File: src/rtl/control_sequencer.sv
// Hardwired Moore control unit for the Mini SRC datapath: fetch T0-T2, decode T3, R-format execute T4-T5.
// Optional MUL/DIV support (extra T6 for the HI half) is enabled by defining CTRL_MULDIV_EN.
module control_sequencer #(
  parameter int unsigned MEM_TIMEOUT = 15,
  parameter logic [4:0]  SEL_PC      = 5'b10100,
  parameter logic [4:0]  SEL_ZLO     = 5'b10011,
  parameter logic [4:0]  SEL_ZHI     = 5'b10010,
  parameter logic [4:0]  SEL_MDR     = 5'b10101
) (
  input  logic        clock,
  input  logic        clear,
  input  logic        run,
  input  logic        mem_ready,
  input  logic [31:0] ir,
  output logic [4:0]  BusDataSelect,
  output logic [3:0]  GP_addr,
  output logic        e_PC,
  output logic        e_IR,
  output logic        e_Y,
  output logic        e_Z,
  output logic        e_HI,
  output logic        e_LO,
  output logic        e_MDR,
  output logic        e_MAR,
  output logic        e_GP,
  output logic        incPC,
  output logic        MDR_read,
  output logic [3:0]  ALU_op,
  output logic        busy,
  output logic        halted,
  output logic        fault
);

  localparam int unsigned CNT_W   = $clog2(MEM_TIMEOUT + 1);
  localparam logic [4:0]  OP_HALT = 5'b11011;
  localparam logic [4:0]  OP_NOP  = 5'b11010;

  typedef enum logic [3:0] {
    S_IDLE  = 4'd0,
    S_T0    = 4'd1,
    S_T1    = 4'd2,
    S_T2    = 4'd3,
    S_T3    = 4'd4,
    S_T4    = 4'd5,
    S_T5    = 4'd6,
    S_T6    = 4'd7,
    S_HALT  = 4'd8,
    S_FAULT = 4'd9
  } state_t;

  state_t           state_r;
  state_t           state_s;
  logic [CNT_W-1:0] wait_cnt_r;
  logic             timeout_s;
  logic [4:0]       op_s;
  logic [3:0]       ra_s;
  logic [3:0]       rb_s;
  logic [3:0]       rc_s;
  logic             muldiv_s;
  logic             unused_s;

  function automatic logic is_alu_op(input logic [4:0] op);
    logic legal;
    legal = (op <= 5'd8);
`ifdef CTRL_MULDIV_EN
    legal = legal | (op == 5'b01111) | (op == 5'b10000);
`endif
    return legal;
  endfunction

  assign op_s      = ir[31:27];
  assign ra_s      = ir[26:23];
  assign rb_s      = ir[22:19];
  assign rc_s      = ir[18:15];
  assign unused_s  = ^ir[14:0];
  assign timeout_s = (wait_cnt_r == CNT_W'(MEM_TIMEOUT - 1));

`ifdef CTRL_MULDIV_EN
  assign muldiv_s = (op_s == 5'b01111) || (op_s == 5'b10000);
`else
  assign muldiv_s = 1'b0;
`endif

  // State register
  always_ff @(posedge clock) begin
    if (clear) begin
      state_r <= S_IDLE;
    end else begin
      state_r <= state_s;
    end
  end

  // Memory wait counter: counts T1 cycles without mem_ready, zero everywhere else
  always_ff @(posedge clock) begin
    if (clear) begin
      wait_cnt_r <= '0;
    end else if ((state_r == S_T1) && !mem_ready && !timeout_s) begin
      wait_cnt_r <= wait_cnt_r + CNT_W'(1);
    end else begin
      wait_cnt_r <= '0;
    end
  end

  // Next-state and Moore output decode
  always_comb begin
    state_s       = state_r;
    BusDataSelect = 5'b00000;
    GP_addr       = 4'b0000;
    e_PC          = 1'b0;
    e_IR          = 1'b0;
    e_Y           = 1'b0;
    e_Z           = 1'b0;
    e_HI          = 1'b0;
    e_LO          = 1'b0;
    e_MDR         = 1'b0;
    e_MAR         = 1'b0;
    e_GP          = 1'b0;
    incPC         = 1'b0;
    MDR_read      = 1'b0;
    ALU_op        = 4'b0000;
    busy          = 1'b0;
    halted        = 1'b0;
    fault         = 1'b0;
    case (state_r)
      S_IDLE: begin
        if (run) begin
          state_s = S_T0;
        end else begin
          state_s = S_IDLE;
        end
      end
      S_T0: begin
        busy          = 1'b1;
        BusDataSelect = SEL_PC;
        e_MAR         = 1'b1;
        incPC         = 1'b1;
        e_Z           = 1'b1;
        state_s       = S_T1;
      end
      S_T1: begin
        busy          = 1'b1;
        BusDataSelect = SEL_ZLO;
        e_PC          = 1'b1;
        MDR_read      = 1'b1;
        e_MDR         = 1'b1;
        if (mem_ready) begin
          state_s = S_T2;
        end else if (timeout_s) begin
          state_s = S_FAULT;
        end else begin
          state_s = S_T1;
        end
      end
      S_T2: begin
        busy          = 1'b1;
        BusDataSelect = SEL_MDR;
        e_IR          = 1'b1;
        state_s       = S_T3;
      end
      S_T3: begin
        busy = 1'b1;
        if (is_alu_op(op_s)) begin
          BusDataSelect = {1'b0, rb_s};
          e_Y           = 1'b1;
          state_s       = S_T4;
        end else if (op_s == OP_HALT) begin
          state_s = S_HALT;
        end else if (op_s == OP_NOP) begin
          state_s = run ? S_T0 : S_IDLE;
        end else begin
          state_s = S_FAULT;
        end
      end
      S_T4: begin
        busy          = 1'b1;
        BusDataSelect = {1'b0, rc_s};
        ALU_op        = op_s[3:0];
        e_Z           = 1'b1;
        state_s       = S_T5;
      end
      S_T5: begin
        busy          = 1'b1;
        BusDataSelect = SEL_ZLO;
        ALU_op        = op_s[3:0];
        if (muldiv_s) begin
          e_LO    = 1'b1;
          state_s = S_T6;
        end else begin
          GP_addr = ra_s;
          e_GP    = 1'b1;
          state_s = run ? S_T0 : S_IDLE;
        end
      end
      S_T6: begin
        busy          = 1'b1;
        BusDataSelect = SEL_ZHI;
        e_HI          = 1'b1;
        state_s       = run ? S_T0 : S_IDLE;
      end
      S_HALT: begin
        halted  = 1'b1;
        state_s = S_HALT;
      end
      S_FAULT: begin
        fault   = 1'b1;
        state_s = S_FAULT;
      end
      default: begin
        state_s = S_IDLE;
      end
    endcase
  end

endmodule

File: config.mk
export PLATFORM = ihp-sg13g2
export DESIGN_NAME = control_sequencer
export DESIGN_NICKNAME = d
export VERILOG_FILES = /design/src/rtl/control_sequencer.sv
export SDC_FILE = /design/constraint.sdc
export NUM_CORES = 1
export LEC_CHECK = 0
export ABC_AREA = 0
export BUFFER_PORTS_ARGS = -buffer_cell sg13g2_buf_2
export CAP_MARGIN = 5
export CORE_MARGIN = 20
export CORE_UTILIZATION = 35
export DETAILED_ROUTE_END_ITERATION = 16
export PLACE_DENSITY = 0.76
export SYNTH_ARGS = -nofsm -noshare
export SYNTH_HDL_FRONTEND = slang
export SYNTH_SLANG_ARGS = --single-unit
File: constraint.sdc
create_clock -name clock -period 2.5 [get_ports clock]
set_clock_uncertainty 0.15 [all_clocks]
set_input_delay 0.25 -clock clock [delete_from_list [all_inputs] [get_ports clock]]
set_output_delay 0.25 -clock clock [all_outputs]
set_load 0.05 [all_outputs]
File: ihp-sg13g2_excerpts/config.mk
# Excerpt of ihp-sg13g2/config.mk
# The design's config.mk overrides what is set with ?=.
export DONT_USE_CELLS += \
sg13g2_lgcp_1 \
sg13g2_sighold \
sg13g2_slgcp_1 \
sg13g2_dfrbp_2
export CORE_MARGIN ?= 17.5
export PLACE_DENSITY ?= 0.65
export MIN_ROUTING_LAYER    ?= Metal2
export MAX_ROUTING_LAYER    ?= Metal5
File: ihp-sg13g2_excerpts/tech.lef
# Excerpt of ihp-sg13g2/lef/sg13g2_tech.lef
LAYER Metal2
  TYPE ROUTING ;
  DIRECTION VERTICAL ;
  PITCH 0.48 ;
  WIDTH 0.20 ;
END Metal2
LAYER Metal3
  TYPE ROUTING ;
  DIRECTION HORIZONTAL ;
  PITCH 0.42 ;
  WIDTH 0.20 ;
END Metal3
LAYER Metal4
  TYPE ROUTING ;
  DIRECTION VERTICAL ;
  PITCH 0.48 ;
  WIDTH 0.20 ;
END Metal4
LAYER Metal5
  TYPE ROUTING ;
  DIRECTION HORIZONTAL ;
  PITCH 0.42 ;
  WIDTH 0.20 ;
END Metal5
# Excerpt of ihp-sg13g2/lef/sg13g2_stdcell.lef
SITE CoreSite
  CLASS CORE ;
  SIZE 0.48 BY 3.78 ;
END CoreSite
File: ihp-sg13g2_excerpts/setRC.tcl
# Excerpt of ihp-sg13g2/setRC.tcl
# kohm/um and pF/um, for estimates until the routed wires are extracted.
set_layer_rc -layer Metal2 -resistance 2.53519E-03 -capacitance 1.69121E-04
set_layer_rc -layer Metal3 -resistance 1.54329E-03 -capacitance 1.82832E-04
set_layer_rc -layer Metal4 -resistance 6.31424E-04 -capacitance 1.66454E-04
set_layer_rc -layer Metal5 -resistance 6.84051E-04 -capacitance 8.57431E-05
set_wire_rc -signal -resistance 2.07259E-03 -capacitance 1.73072E-04
set_wire_rc -clock -resistance 2.48603E-03 -capacitance 1.44812E-04
File: ihp-sg13g2_excerpts/cells.lib
/* Parts of the Liberty data used for synthesis and timing (excerpt, values as in the source). It
   holds, for a selection of cell families, the type with the most total area after synthesis of run
   1. Some cells of the worst setup path after layout of run 1 are included. Delay tables are given
   for some arcs of that path. Where several tables fit an arc's edges, the slowest sets its delay;
   tables that set no delay on this path are left out. The other tables are samples, cut to their
   first index points. Other cells, attributes and tables are omitted. */
/* ihp-sg13g2/lib/sg13g2_stdcell_typ_1p20V_25C.lib */
library (sg13g2_stdcell_typ_1p20V_25C) {
  delay_model : table_lookup;
  capacitive_load_unit (1,pf);
  leakage_power_unit : "1pW";
  time_unit : "1ns";
  voltage_unit : "1V";
  nom_temperature : 25;
  nom_voltage : 1.2;
  operating_conditions (sg13g2_stdcell_typ_1p20V_25C) {
    process : 1;
    temperature : 25;
    voltage : 1.2;
  }
  power_lut_template (POWER_7x7ds1) {
    variable_1 : input_transition_time;
    variable_2 : total_output_net_capacitance;
  }
  lu_table_template (TIMING_DELAY_7x7ds1) {
    variable_1 : input_net_transition;
    variable_2 : total_output_net_capacitance;
  }
  power_lut_template (passive_POWER_7x1ds1) {
    variable_1 : input_transition_time;
  }
  cell (sg13g2_a21o_1) {
    area : 12.7008;
    pin (X) {
      direction : "output";
      function : "((A1*A2)+B1)";
      timing () {
        related_pin : "A2";
        timing_sense : positive_unate;
        timing_type : combinational;
        when : "!B1";
        cell_rise (TIMING_DELAY_7x7ds1) {
          index_1 ("0.0186, 0.0966, 0.174, 0.3294, 0.6408, 1.263, 2.5074");
          index_2 ("0.001, 0.0234, 0.039, 0.0648, 0.108, 0.18, 0.3");
          values ( \
            "0.0846909, 0.155278, 0.199183, 0.271057, 0.390935, 0.59023, 0.922085", \
            "0.117911, 0.188922, 0.232824, 0.304773, 0.424575, 0.62442, 0.95584", \
            "0.142171, 0.214277, 0.258252, 0.330322, 0.450171, 0.649512, 0.981379", \
            "0.17877, 0.252846, 0.296815, 0.3688, 0.488619, 0.687889, 1.01985", \
            "0.232075, 0.311295, 0.355585, 0.427341, 0.546953, 0.74658, 1.07855", \
            "0.304253, 0.394796, 0.439326, 0.510855, 0.629981, 0.829792, 1.16153", \
            "0.400099, 0.509819, 0.556676, 0.629451, 0.749362, 0.949057, 1.28164" \
          );
        }
      }
    }
    pin (A1) {
      direction : "input";
      capacitance : 0.00271758;
      rise_capacitance : 0.00270998;
      fall_capacitance : 0.00272519;
    }
    pin (A2) {
      direction : "input";
      capacitance : 0.00280734;
      rise_capacitance : 0.00285139;
      fall_capacitance : 0.00276328;
    }
    pin (B1) {
      direction : "input";
      capacitance : 0.00263163;
      rise_capacitance : 0.00269596;
      fall_capacitance : 0.00256731;
    }
  }
  cell (sg13g2_a21oi_1) {
    area : 9.072;
    cell_leakage_power : 114.477;
    pin (Y) {
      direction : "output";
      function : "!((A1*A2)+B1)";
      internal_power () {
        related_pin : "B1";
        rise_power (POWER_7x7ds1) {
          index_1 ("0.0186, 0.0966, 0.174");
          index_2 ("0.001, 0.0234, 0.039");
          values ( \
            "0.00220478, 0.00264468, 0.0026041", \
            "0.00214634, 0.00240001, 0.00244723", \
            "0.00229774, 0.00232475, 0.00238325" \
          );
        }
      }
    }
    pin (A1) {
      direction : "input";
      capacitance : 0.00301392;
      rise_capacitance : 0.00298592;
      fall_capacitance : 0.00304192;
    }
    pin (A2) {
      direction : "input";
      capacitance : 0.00304949;
      rise_capacitance : 0.00309582;
      fall_capacitance : 0.00300316;
    }
    pin (B1) {
      direction : "input";
      capacitance : 0.00287829;
      rise_capacitance : 0.0029488;
      fall_capacitance : 0.00280779;
    }
  }
  cell (sg13g2_and2_1) {
    area : 9.072;
    cell_leakage_power : 137.61;
    pin (X) {
      direction : "output";
      function : "(A*B)";
    }
    pin (A) {
      direction : "input";
      capacitance : 0.00254256;
      rise_capacitance : 0.00254437;
      fall_capacitance : 0.00254074;
    }
    pin (B) {
      direction : "input";
      capacitance : 0.00253612;
      rise_capacitance : 0.0025895;
      fall_capacitance : 0.00248274;
    }
  }
  cell (sg13g2_dfrbpq_1) {
    area : 48.9888;
    cell_leakage_power : 510.516;
    pin (Q) {
      direction : "output";
      function : "IQ";
    }
    pin (CLK) {
      direction : "input";
      capacitance : 0.00276968;
      rise_capacitance : 0.00296935;
      fall_capacitance : 0.00253673;
      internal_power () {
        rise_power (passive_POWER_7x1ds1) {
          index_1 ("0.0186, 0.0966, 0.174");
          values ( \
            "0.0110468, 0.0106605, 0.0106869" \
          );
        }
      }
    }
    pin (D) {
      direction : "input";
      capacitance : 0.00141962;
      rise_capacitance : 0.00140953;
      fall_capacitance : 0.00142972;
    }
    pin (RESET_B) {
      direction : "input";
      capacitance : 0.00508666;
      rise_capacitance : 0.00509659;
      fall_capacitance : 0.00507838;
    }
    ff (IQ,IQN) {
      clear : "RESET_B'";
      clocked_on : "CLK";
      next_state : "D";
    }
  }
  cell (sg13g2_nand2b_2) {
    area : 14.5152;
    pin (Y) {
      direction : "output";
      function : "!(!A_N*B)";
      timing () {
        related_pin : "A_N";
        timing_sense : positive_unate;
        timing_type : combinational;
        cell_fall (TIMING_DELAY_7x7ds1) {
          index_1 ("0.0186, 0.0966, 0.174, 0.3294, 0.6408, 1.263, 2.5074");
          index_2 ("0.001, 0.0468, 0.078, 0.1296, 0.216, 0.36, 0.6");
          values ( \
            "0.0842136, 0.188233, 0.254974, 0.364938, 0.548765, 0.855287, 1.36588", \
            "0.122387, 0.226631, 0.293458, 0.40356, 0.587554, 0.894106, 1.40512", \
            "0.148539, 0.254066, 0.320917, 0.431082, 0.615266, 0.92166, 1.43262", \
            "0.18721, 0.295218, 0.362141, 0.472347, 0.656424, 0.963047, 1.47398", \
            "0.240283, 0.354225, 0.421262, 0.53126, 0.715459, 1.02227, 1.53309", \
            "0.305728, 0.43165, 0.497936, 0.608675, 0.79228, 1.09934, 1.60973", \
            "0.386684, 0.53154, 0.601177, 0.71073, 0.894434, 1.20021, 1.71059" \
          );
        }
      }
    }
    pin (A_N) {
      direction : "input";
      capacitance : 0.00219968;
      rise_capacitance : 0.00223209;
      fall_capacitance : 0.00216728;
    }
    pin (B) {
      direction : "input";
      capacitance : 0.00561566;
      rise_capacitance : 0.00570838;
      fall_capacitance : 0.00552294;
    }
  }
}
After elaboration in Yosys (flattened, before gate mapping)
Cells that the tools add are included.
{"block": "totals", "latchBits": 0, "ff_bits": 8, "mem_bits_ro": 0, "memories": 0, "out_inout_bits": 27, "ram_bits": 0}
{"block": "classes", "n_addsub": 1, "eq_ne": 12, "multipliers": 0, "bitwise": 1, "div_mod_pow": 0, "mux": 22, "reduce_logical": 11, "n_lt_le_gt_ge": 1, "shifts": 0}
{"operator": "two-way mux 4 bit", "n": 8}
{"operator": "one-hot mux 4 bit (8 select lines)", "n": 1}
{"operator": "one-hot mux 5 bit (6 select lines)", "n": 1}
{"operator": "equality test 4 x 3 -> 1 bit (second input constant)", "n": 4}
{"operator": "equality test 4 bit (second input constant)", "n": 3}
{"operator": "two-way mux 1 bit", "n": 12}
{"operator": "equality test 5 bit (second input constant)", "n": 2}
{"operator": "equality test 4 x 2 -> 1 bit (second input constant)", "n": 2}
{"operator": "OR reduction 2 bit", "n": 4}
{"operator": "OR reduction 7 bit", "n": 1}
{"operator": "<= comparator 5 x 4 -> 1 bit (second input constant)", "n": 1}
{"operator": "adder 4 x 1 -> 4 bit (second input constant)", "n": 1}
{"operator": "equality test 4 x 1 -> 1 bit (second input constant)", "n": 1}
{"operator": "zero test 4 bit", "n": 1}
{"operator": "OR reduction 3 bit", "n": 1}
{"operator": "logical AND 1 bit", "n": 2}
{"operator": "zero test 1 bit", "n": 2}
{"operator": "inverter 1 bit", "n": 1}

Logic depth before layout (Yosys ltp)
Gate-level depths: netlist of run 1.
{"block": "depth", "depth_word": 5, "ltp_mapped": 5}

Least setup slack after synthesis of run 1
Ideal clock, no wire load.
{"block": "synth_path", "path_type": "reg2out", "start": "register state_r[3]", "end": "output incPC", "path_stages_with_launch": 5, "t_arrival_ns": 1.261, "slack_ns": 0.839, "cell_sequence": "dfrbpq_1 > buf_16 > nand2b_1 > nor3_1 > buf_1"}
{"block": "synth_via", "elab_chain_cells": 2}
{"element": "from (decl)", "line": "51", "text": "state_t state_r;"}
{"element": "from (signal assigned)", "line": "89", "text": "state_r <= state_s;"}
{"element": "equality test 4 x 1 -> 1 bit"}
{"element": "two-way mux 1 bit"}
{"element": "to (decl)", "line": "26", "text": "output logic incPC,"}
No other way between the ends.

Worst setup path after layout of run 1
{"block": "layout_path", "start": "register state_r[3]", "end": "output BusDataSelect[3]"}
{"block": "layout_via", "elab_chain_cells": 3, "elab_cells_between_ends": 9, "cone_classes": "eq/ne: 7; mux: 1; reduce/logical: 1"}
{"element": "equality test 4 x 2 -> 1 bit or equality test 4 x 3 -> 1 bit (tied branches)", "line": "124", "text": "case (state_r)"}
{"element": "OR reduction 2 bit (no line)"}
{"element": "one-hot mux 5 bit (6 select lines) *", "line": "124"}
{"element": "to (decl)", "line": "15", "text": "output logic [4:0] BusDataSelect,"}
Every way passes the cells marked *; elsewhere a longest branch is shown, timed or not.

Cells and area after synthesis of run 1, for the excerpt's cell types
{"cell_type": "dfrbpq_1", "n": 8, "area_um2": 391.9}
{"cell_type": "a21oi_1", "n": 10, "area_um2": 90.7}
{"cell_type": "and2_1", "n": 10, "area_um2": 90.7}
{"cell_type": "a21o_1", "n": 5, "area_um2": 63.5}
{"cell_type": "nand2b_2", "n": 1, "area_um2": 14.5}
{"cell_type": "other types (28)", "n": 74, "area_um2": 743.9}
{"cell_type": "all cells", "n": 108, "area_um2": 1395.3}

Cell delays on the worst setup path of the routed design of run 1
Loads are pin plus wire capacitance. Wire resistance can move a delay away from a plain table lookup.
{"block": "layout_path_start", "path_type": "reg2out", "launch_clock_arrival_ns": 0.1440}
{"cell_type": "dfrbpq_1", "pins": "CLK -> Q", "edge_in_out": "rise -> fall", "input_wire_delay_ns": 0.0000, "input_slew_ns": 0.0404, "load_cap_pF": 0.0159, "cell_delay_ns": 0.2012}
{"cell_type": "buf_1", "pins": "A -> X", "edge_in_out": "fall -> fall", "input_wire_delay_ns": 0.0001, "input_slew_ns": 0.0568, "load_cap_pF": 0.0285, "cell_delay_ns": 0.1357}
{"cell_type": "nand2b_2", "pins": "A_N -> Y", "edge_in_out": "fall -> fall", "input_wire_delay_ns": 0.0003, "input_slew_ns": 0.0941, "load_cap_pF": 0.0160, "cell_delay_ns": 0.1553}
{"cell_type": "nor4_2", "pins": "D -> Y", "edge_in_out": "fall -> rise", "input_wire_delay_ns": 0.0001, "input_slew_ns": 0.0758, "load_cap_pF": 0.0142, "cell_delay_ns": 0.1602}
{"cell_type": "and2_2", "pins": "B -> X", "edge_in_out": "rise -> rise", "input_wire_delay_ns": 0.0002, "input_slew_ns": 0.1773, "load_cap_pF": 0.0168, "cell_delay_ns": 0.1730}
{"cell_type": "a21o_1", "pins": "A2 -> X", "edge_in_out": "rise -> rise", "input_wire_delay_ns": 0.0001, "input_slew_ns": 0.0550, "load_cap_pF": 0.0037, "cell_delay_ns": 0.1087}
{"cell_type": "buf_2", "pins": "A -> X", "edge_in_out": "rise -> rise", "input_wire_delay_ns": 0.0000, "input_slew_ns": 0.0308, "load_cap_pF": 0.0537, "cell_delay_ns": 0.1414}
{"block": "layout_capture", "t_arrival_ns": 1.2212, "required_time_ns": 2.1000, "slack_ns": 0.8788}

==> metrics.md, run 1 <==
| Metric | Value |
|---|---|
| Final #Nets | ~200 |
| Slowest CP cell | dfrbpq_1 |
| Worst-path clk slew | 40 ps |
| GRT Util Overall | 4.66% |
| Overall die height | 103 um |
| # resized after CTS | 0 |
| First-pass GRT wire length | around 5.4 mm |
| Lkg Pwr | about 0.12 uW |
| Seq cells post-synth | 8 |
| WL/cell | between 20 and 25 um |
| Max-slew violation count | 0 |
| Metal3 Wirelength | approximately 1.5 mm |
| Input/output buffers | 46 |
| Pre-CTS setup slack | ~1000 ps |
| HP Start | clear |
| CTS buffer count | 3 |
| Initial antenna violation count | 0 |
| Hold WC Path Type | in -> reg |
| Crit Path Class | reg -> out |
| Synth unique cells | 33 |
| Die area | about 11000 um^2 |
| Setup TNS after final layout | 0 ps |
| Achievable Freq | around 0.62 GHz |
| Layout area overhead | 29.4% |
| VDD IR-drop max | 1.54 mV |
| Routability cong. | 0.569 |
| FF/Latch Area | 392 um^2 |
| Req. time, crit path | about 2100 ps |
| Post-detail-place hpwl | between 3 and 4 mm |
| Hold Crit Depth | 2 |
| Total congestion overflow | 0 |
| Slew @ Worst Pin | between 200 and 250 ps |
| Outcome | completed |
| Post-placement cell area | 1780 um^2 |
| Cells after DPL | approximately 160 |
| Worst R2R Start | state_r[1] |
| Post-Syn Instances | 108 |
| RSZ-0062 raised after global routing | false |
| WL Metal2 | approximately 2.1 mm |
| # Taps | 0 |
| Most common flop cell mapped by yosys | dfrbpq_1 |
| Post-Route WL | between 3 and 4 mm |
| Number of max-cap violations | 0 |
| CTS root buf | buf_2 |
| Final Critical Period | approximately 1600 ps |
| Hold worst-path end | state_r[2] |
| CTS tree | built |
| Yosys Warn Count | 1 |
| Design area | between 1500 and 2000 um^2 |
| IO Count | 63 |
| FF-to-FF path depth | 5 |
| Clock tree buffer depth | 2 |
| Final Instance Count excl. Fillers | approximately 160 |
| Final setup violation count | 0 |
| Largest stage delay, worst path | ~200 ps |
| Largest net degree at the start of global routing | 9 |
| H-tree levels | 1 |
| Multi-input combinational cell area | between 800 and 900 um^2 |
| Setup Buffers After CTS | 0 |
| Top layer in use | Metal4 |
| Hold Buf Count CTS | 0 |
| Metal4 WL | 77 um |
| Number of global-route vias before repair | 787 |
| R2R setup slack | around 1300 ps |
| Antenna cell count | 0 |
| Initial DRC Count | 69 |
| Worst setup EP type | output pin |
| Crit Path Max Fanout | 7 |
| Antenna Nets Post-Route | 0 |
| Worst EP arrival | between 1000 and 1500 ps |
| Detailed Routing Iterations Pass 1 | 4 |
| Rows | 15 |
| RR Endpoint | state_r[0] |
| # fillers | 221 |
| Die W | 103 um |
| Synthesized area per cell | between 10 and 15 um^2 |
| Core area | 3570 um^2 |
| Max-fanout violation count | 0 |
| Clock Sinks | 8 |
| Cell Chain, Critical Path | buf_1, nand2b_2, nor4_2, and2_2, a21o_1, buf_2 |
| Max_slew headroom | around nine tenths |
| Final Hold Vio Count | 0 |
| Power Dens Cells | roughly 200 nW/um^2 |
| Share of layout cells above drive strength 1 | between 30% and 40% |
| Register area share after synthesis | 28.1% |
| DR vias | about 870 |
| Worst skew pair latency | about 150 ps |
| Final WS setup | 879 ps |
| Initial Utilization | between 30% and 40% |
| Worst hold margin | between 100 and 150 ps |
| Fin crit share | about two thirds |
| Residual DRC count | 0 |
| CP startpoint kind | register |
| Vias per cell | between 5 and 6 |
| Post-Syn Area | between 1000 and 1500 um^2 |
-- flip-flops by register name, summed over array words and instances (netlist names) --
signal	flops
state_r	4
wait_cnt_r	4
-- cells in the mapped netlist, drive strengths merged (2+ instances only) --
| cell | count | share of area [%] |
|---|---|---|
| nand3 | 3 | 2.0 |
| or2 | 4 | 2.7 |
| or3 | 2 | 2.0 |
| dfrbpq | 8 | 28 |
| inv | 5 | 2.0 |
| nor2 | 12 | 6.2 |
| buf | 8 | 8.7 |
| nand2b | 7 | 4.9 |
| a21oi | 10 | 6.5 |
| nand4 | 2 | 1.6 |
| nor2b | 3 | 2.0 |
| nor4 | 3 | 3.9 |
| and3 | 2 | 1.8 |
| xnor2 | 2 | 2.1 |
| o21ai | 6 | 3.9 |
| a21o | 5 | 4.6 |
| nor3 | 5 | 3.3 |
| and2 | 11 | 7.3 |
| nand2 | 5 | 2.6 |
-- layer usage --
layer	global-route usage (%)	vias up
Metal3	6.47	15
Metal1	-	464
Metal5	0	-
Metal4	0	0
Metal2	13.0	389
-- how the worst max path moves through the flow --
| stage | startpoint | end |
|---|---|---|
| final | state_r[3] | BusDataSelect[3] |
| after global routing | state_r[3] | BusDataSelect[3] |
| after CTS | state_r[3] | BusDataSelect[3] |
| after detailed placement | state_r[3] | BusDataSelect[3] |
| after global placement | state_r[3] | BusDataSelect[3] |
| after floorplan | state_r[3] | incPC |
-- layout by cell type, fill, tap and decap left out, drive strengths merged --
cell,synthesis,layout
a221oi,1,1
xor2,1,1
a21o,5,5
xnor2,2,2
nand3b,1,1
or3,2,2
tielo,1,1
nor3,5,5
nor4,3,3
and2,11,11
o21ai,6,6
nor2,12,12
nand2,5,5
buf,8,54
nor2b,3,3
nand4,2,2
nand2b,7,7
nand3,3,3
inv,5,5
or2,4,4
dfrbpq,8,8
tiehi,1,8
and3,2,2
a21oi,10,10
-- critical path: cells and delay by family, from the launching register on --
family,cells,cell delay (ps)
AOI/OAI and AO/OA,1,110
DFF,1,200
buffers and inverters,2,280
and+or+nand+nor,3,490
-- through the flow --
| stage | util, % | power (uW) |
|---|---|---|
| 3_5_place_dp | 49.9 | 308 |
| 6_report | 50.6 | 354 |
| 5_1_grt | 50.6 | 369 |
| 2_1_floorplan | - | 273 |
| 4_1_cts | 50.6 | 356 |
| 3_3_place_gp | 49.9 | 306 |
-- cells by family (layout without fill, tap and decap cells) --
family | count (synthesis) | after routing | synth area share, %
flip-flops | 8 | 8 | 28.1
buffers and inverters | 13 | 59 | 10.7
AO/OA/AOI/OAI | 22 | 22 | 16.0
AND/OR/NAND/NOR | 60 | 60 | 41.1
XOR/XNOR | 3 | 3 | 3.12
other | 2 | 9 | 1.04
-- cell type report --
class                   instances  share of cell area (%)
clock buffers                   3                    1.51
inverters                       5                    1.51
tie cells                       9                    3.62
multi-input cells              85                    46.5
flip-flops and latches          8                    21.7
repair buffers                 51                    25.1
-- power by group --
group | switching (uW) | internal (uW)
Sequential | 5.03 | 179
Combinational | 81.7 | 40.1
Clock | 24.1 | 23.6
Power figures use the tool's default switching activity.
==> inputs of run 2 (changes only) <==
Clock period 2.5 ns to 1.7 ns, I/O delays scaled along.
==> run 2 against run 1 <==
Clock power increased by 44%. Cell count unchanged. Cell area unchanged. Power increased by 47%. Largest power group unchanged. First-iteration DRC count decreased by 49%. Worst hold slack got worse by 75 ps. Sequential cell count unchanged. Critical path depth unchanged. Utilization unchanged.
==> metrics.md, run 2 (same netlist as run 1, synthesis figures left out) <==
| Metric | Value |
|---|---|
| Final WS setup | about 210 ps |
| Slew @ Worst Pin | ~220 ps |
| Worst-path clk slew | about 40 ps |
| Number of max-cap violations | 0 |
| Crit Path Max Fanout | 8 |
| Number of global-route vias before repair | about 860 |
| Antenna Nets Post-Route | 0 |
| Top layer in use | Metal4 |
| Lkg Pwr | around 0.12 uW |
| Max_slew headroom | between 90% and 100% |
| Initial DRC Count | 35 |
| Die area | 10600 um^2 |
| FF/Latch Area | slightly below 400 um^2 |
| IO Count | 63 |
| Hold Buf Count CTS | 0 |
| Worst R2R Start | state_r[2] |
| Layout area overhead | 29.4% |
| # resized after CTS | 0 |
| Final Hold Vio Count | 0 |
| GRT Util Overall | 4.68% |
| Worst EP arrival | approximately 1200 ps |
| Detailed Routing Iterations Pass 1 | 4 |
| RSZ-0062 raised after global routing | false |
| Achievable Freq | roughly 0.67 GHz |
| Metal4 WL | 49 um |
| Multi-input combinational cell area | about 840 um^2 |
| CP startpoint kind | register |
| Share of layout cells above drive strength 1 | between 30% and 40% |
| Post-detail-place hpwl | 3.17 mm |
| Metal3 Wirelength | ~1.4 mm |
| FF-to-FF path depth | 6 |
| Final setup violation count | 0 |
| Routability cong. | around 0.56 |
| CTS tree | built |
| Die W | 103 um |
| Power Dens Cells | between 200 and 300 nW/um^2 |
| WL Metal2 | 2.13 mm |
| Total congestion overflow | 0 |
| Antenna cell count | 0 |
| RR Endpoint | state_r[3] |
| # Taps | 0 |
| Clock tree buffer depth | 2 |
| Residual DRC count | 0 |
| CTS root buf | buf_2 |
| R2R setup slack | around 350 ps |
| First-pass GRT wire length | between 5 and 6 mm |
| Hold WC Path Type | in -> reg |
| Core area | about 3600 um^2 |
| Largest registers | state_r x4, wait_cnt_r x4 |
| Largest net degree at the start of global routing | 9 |
| Largest stage delay, worst path | approximately 270 ps |
| HP Start | clear |
| Req. time, crit path | 1380 ps |
| Initial antenna violation count | 0 |
| Slowest CP cell | dfrbpq_1 |
| Hold Crit Depth | 2 |
| Final Critical Period | 1490 ps |
| Final #Nets | 199 |
| Max-fanout violation count | 0 |
| Initial Utilization | 39.1% |
| Setup TNS after final layout | 0 ps |
| H-tree levels | 1 |
| Vias per cell | around 5.2 |
| Max-slew violation count | 0 |
| Worst skew pair latency | 150 ps |
| Worst setup EP type | output pin |
| WL/cell | roughly 22 um |
| Commonest cells after routing, fill and taps aside | buf_2, nor2_1, and2_1, a21oi_1 |
| Post-Route WL | approximately 3.6 mm |
| CTS buffer count | 3 |
| Crit Path Class | reg -> out |
| Setup Buffers After CTS | 0 |
| Top Family by Delay on Critical Path | simple AND/OR/NAND/NOR gates |
| Cell Chain, Critical Path | buf_1, nand2b_1, nor2_1, and3_1, a21o_1, buf_2 |
| Rows | 15 |
| Hold worst-path end | state_r[2] |
| Fin crit share | 87.7% |
| Outcome | completed |
| Clock Sinks | 8 |
| DR vias | 839 |
| Input/output buffers | 46 |
| Worst path depth | 6 |
| Overall die height | about 100 um |
| Commonest non-fill, non-tap cell in the layout | buf_2 |
| VDD IR-drop max | about 3.1 mV |
| Bufs and invs on worst path | 2 |
| Pre-CTS setup slack | around 360 ps |
| # fillers | between 200 and 250 |
[run 2: cell counts in the layout (fill, tap and decap cells not counted)]
No cell type changed its count.
[run 2: worst max path at each step]
stage	start	to	slack [ps]
detailed placement	state_r[2]	state_r[3]	360
CTS	state_r[0]	BusDataSelect[3]	210
finish	state_r[0]	BusDataSelect[3]	210
global placement	state_r[0]	BusDataSelect[3]	380
floorplan	state_r[3]	incPC	120
global route	state_r[2]	e_HI	120
[run 2: area by class of cell]
cell class,instances,share of cell area (%)
timing repair buffer,51,25.1
multi-input combinational,85,46.5
inverter,5,1.51
tie,9,3.62
sequential,8,21.7
clock buffer,3,1.51
[run 2: per-layer routing]
metal / vias up / global-route usage [%]
Metal2: 359 / 12.7
Metal1: 464 / -
Metal5: - / 0
Metal4: 0 / 0
Metal3: 16 / 6.78
[run 2: per-stage QoR]
stage	power [uW]	util, %	instance area [um^2]	cells	hold slack, ps
finish	519	50.6	1810	161	36.8
global placement	450	49.9	1780	158	152
detailed placement	453	49.9	1780	158	166
global route	541	50.6	1810	161	32.2
CTS	522	50.6	1810	161	33.8
floorplan	401	-	1450	115	75.9
[run 2: worst register-to-register path, delay by kind of cell (launching register included)]
| family | cells | stage delay (ps) |
|---|---|---|
| AND/OR/NAND/NOR | 4 | 520 |
| flip-flops | 1 | 250 |
| buffers and inverters | 2 | 320 |
[run 2: where the power goes]
part	internal [uW]	total, uW	switching, uW
registers	263	272	8.52
clock network	34.7	69.0	34.2
logic	58.9	178	119
total	357	519	162
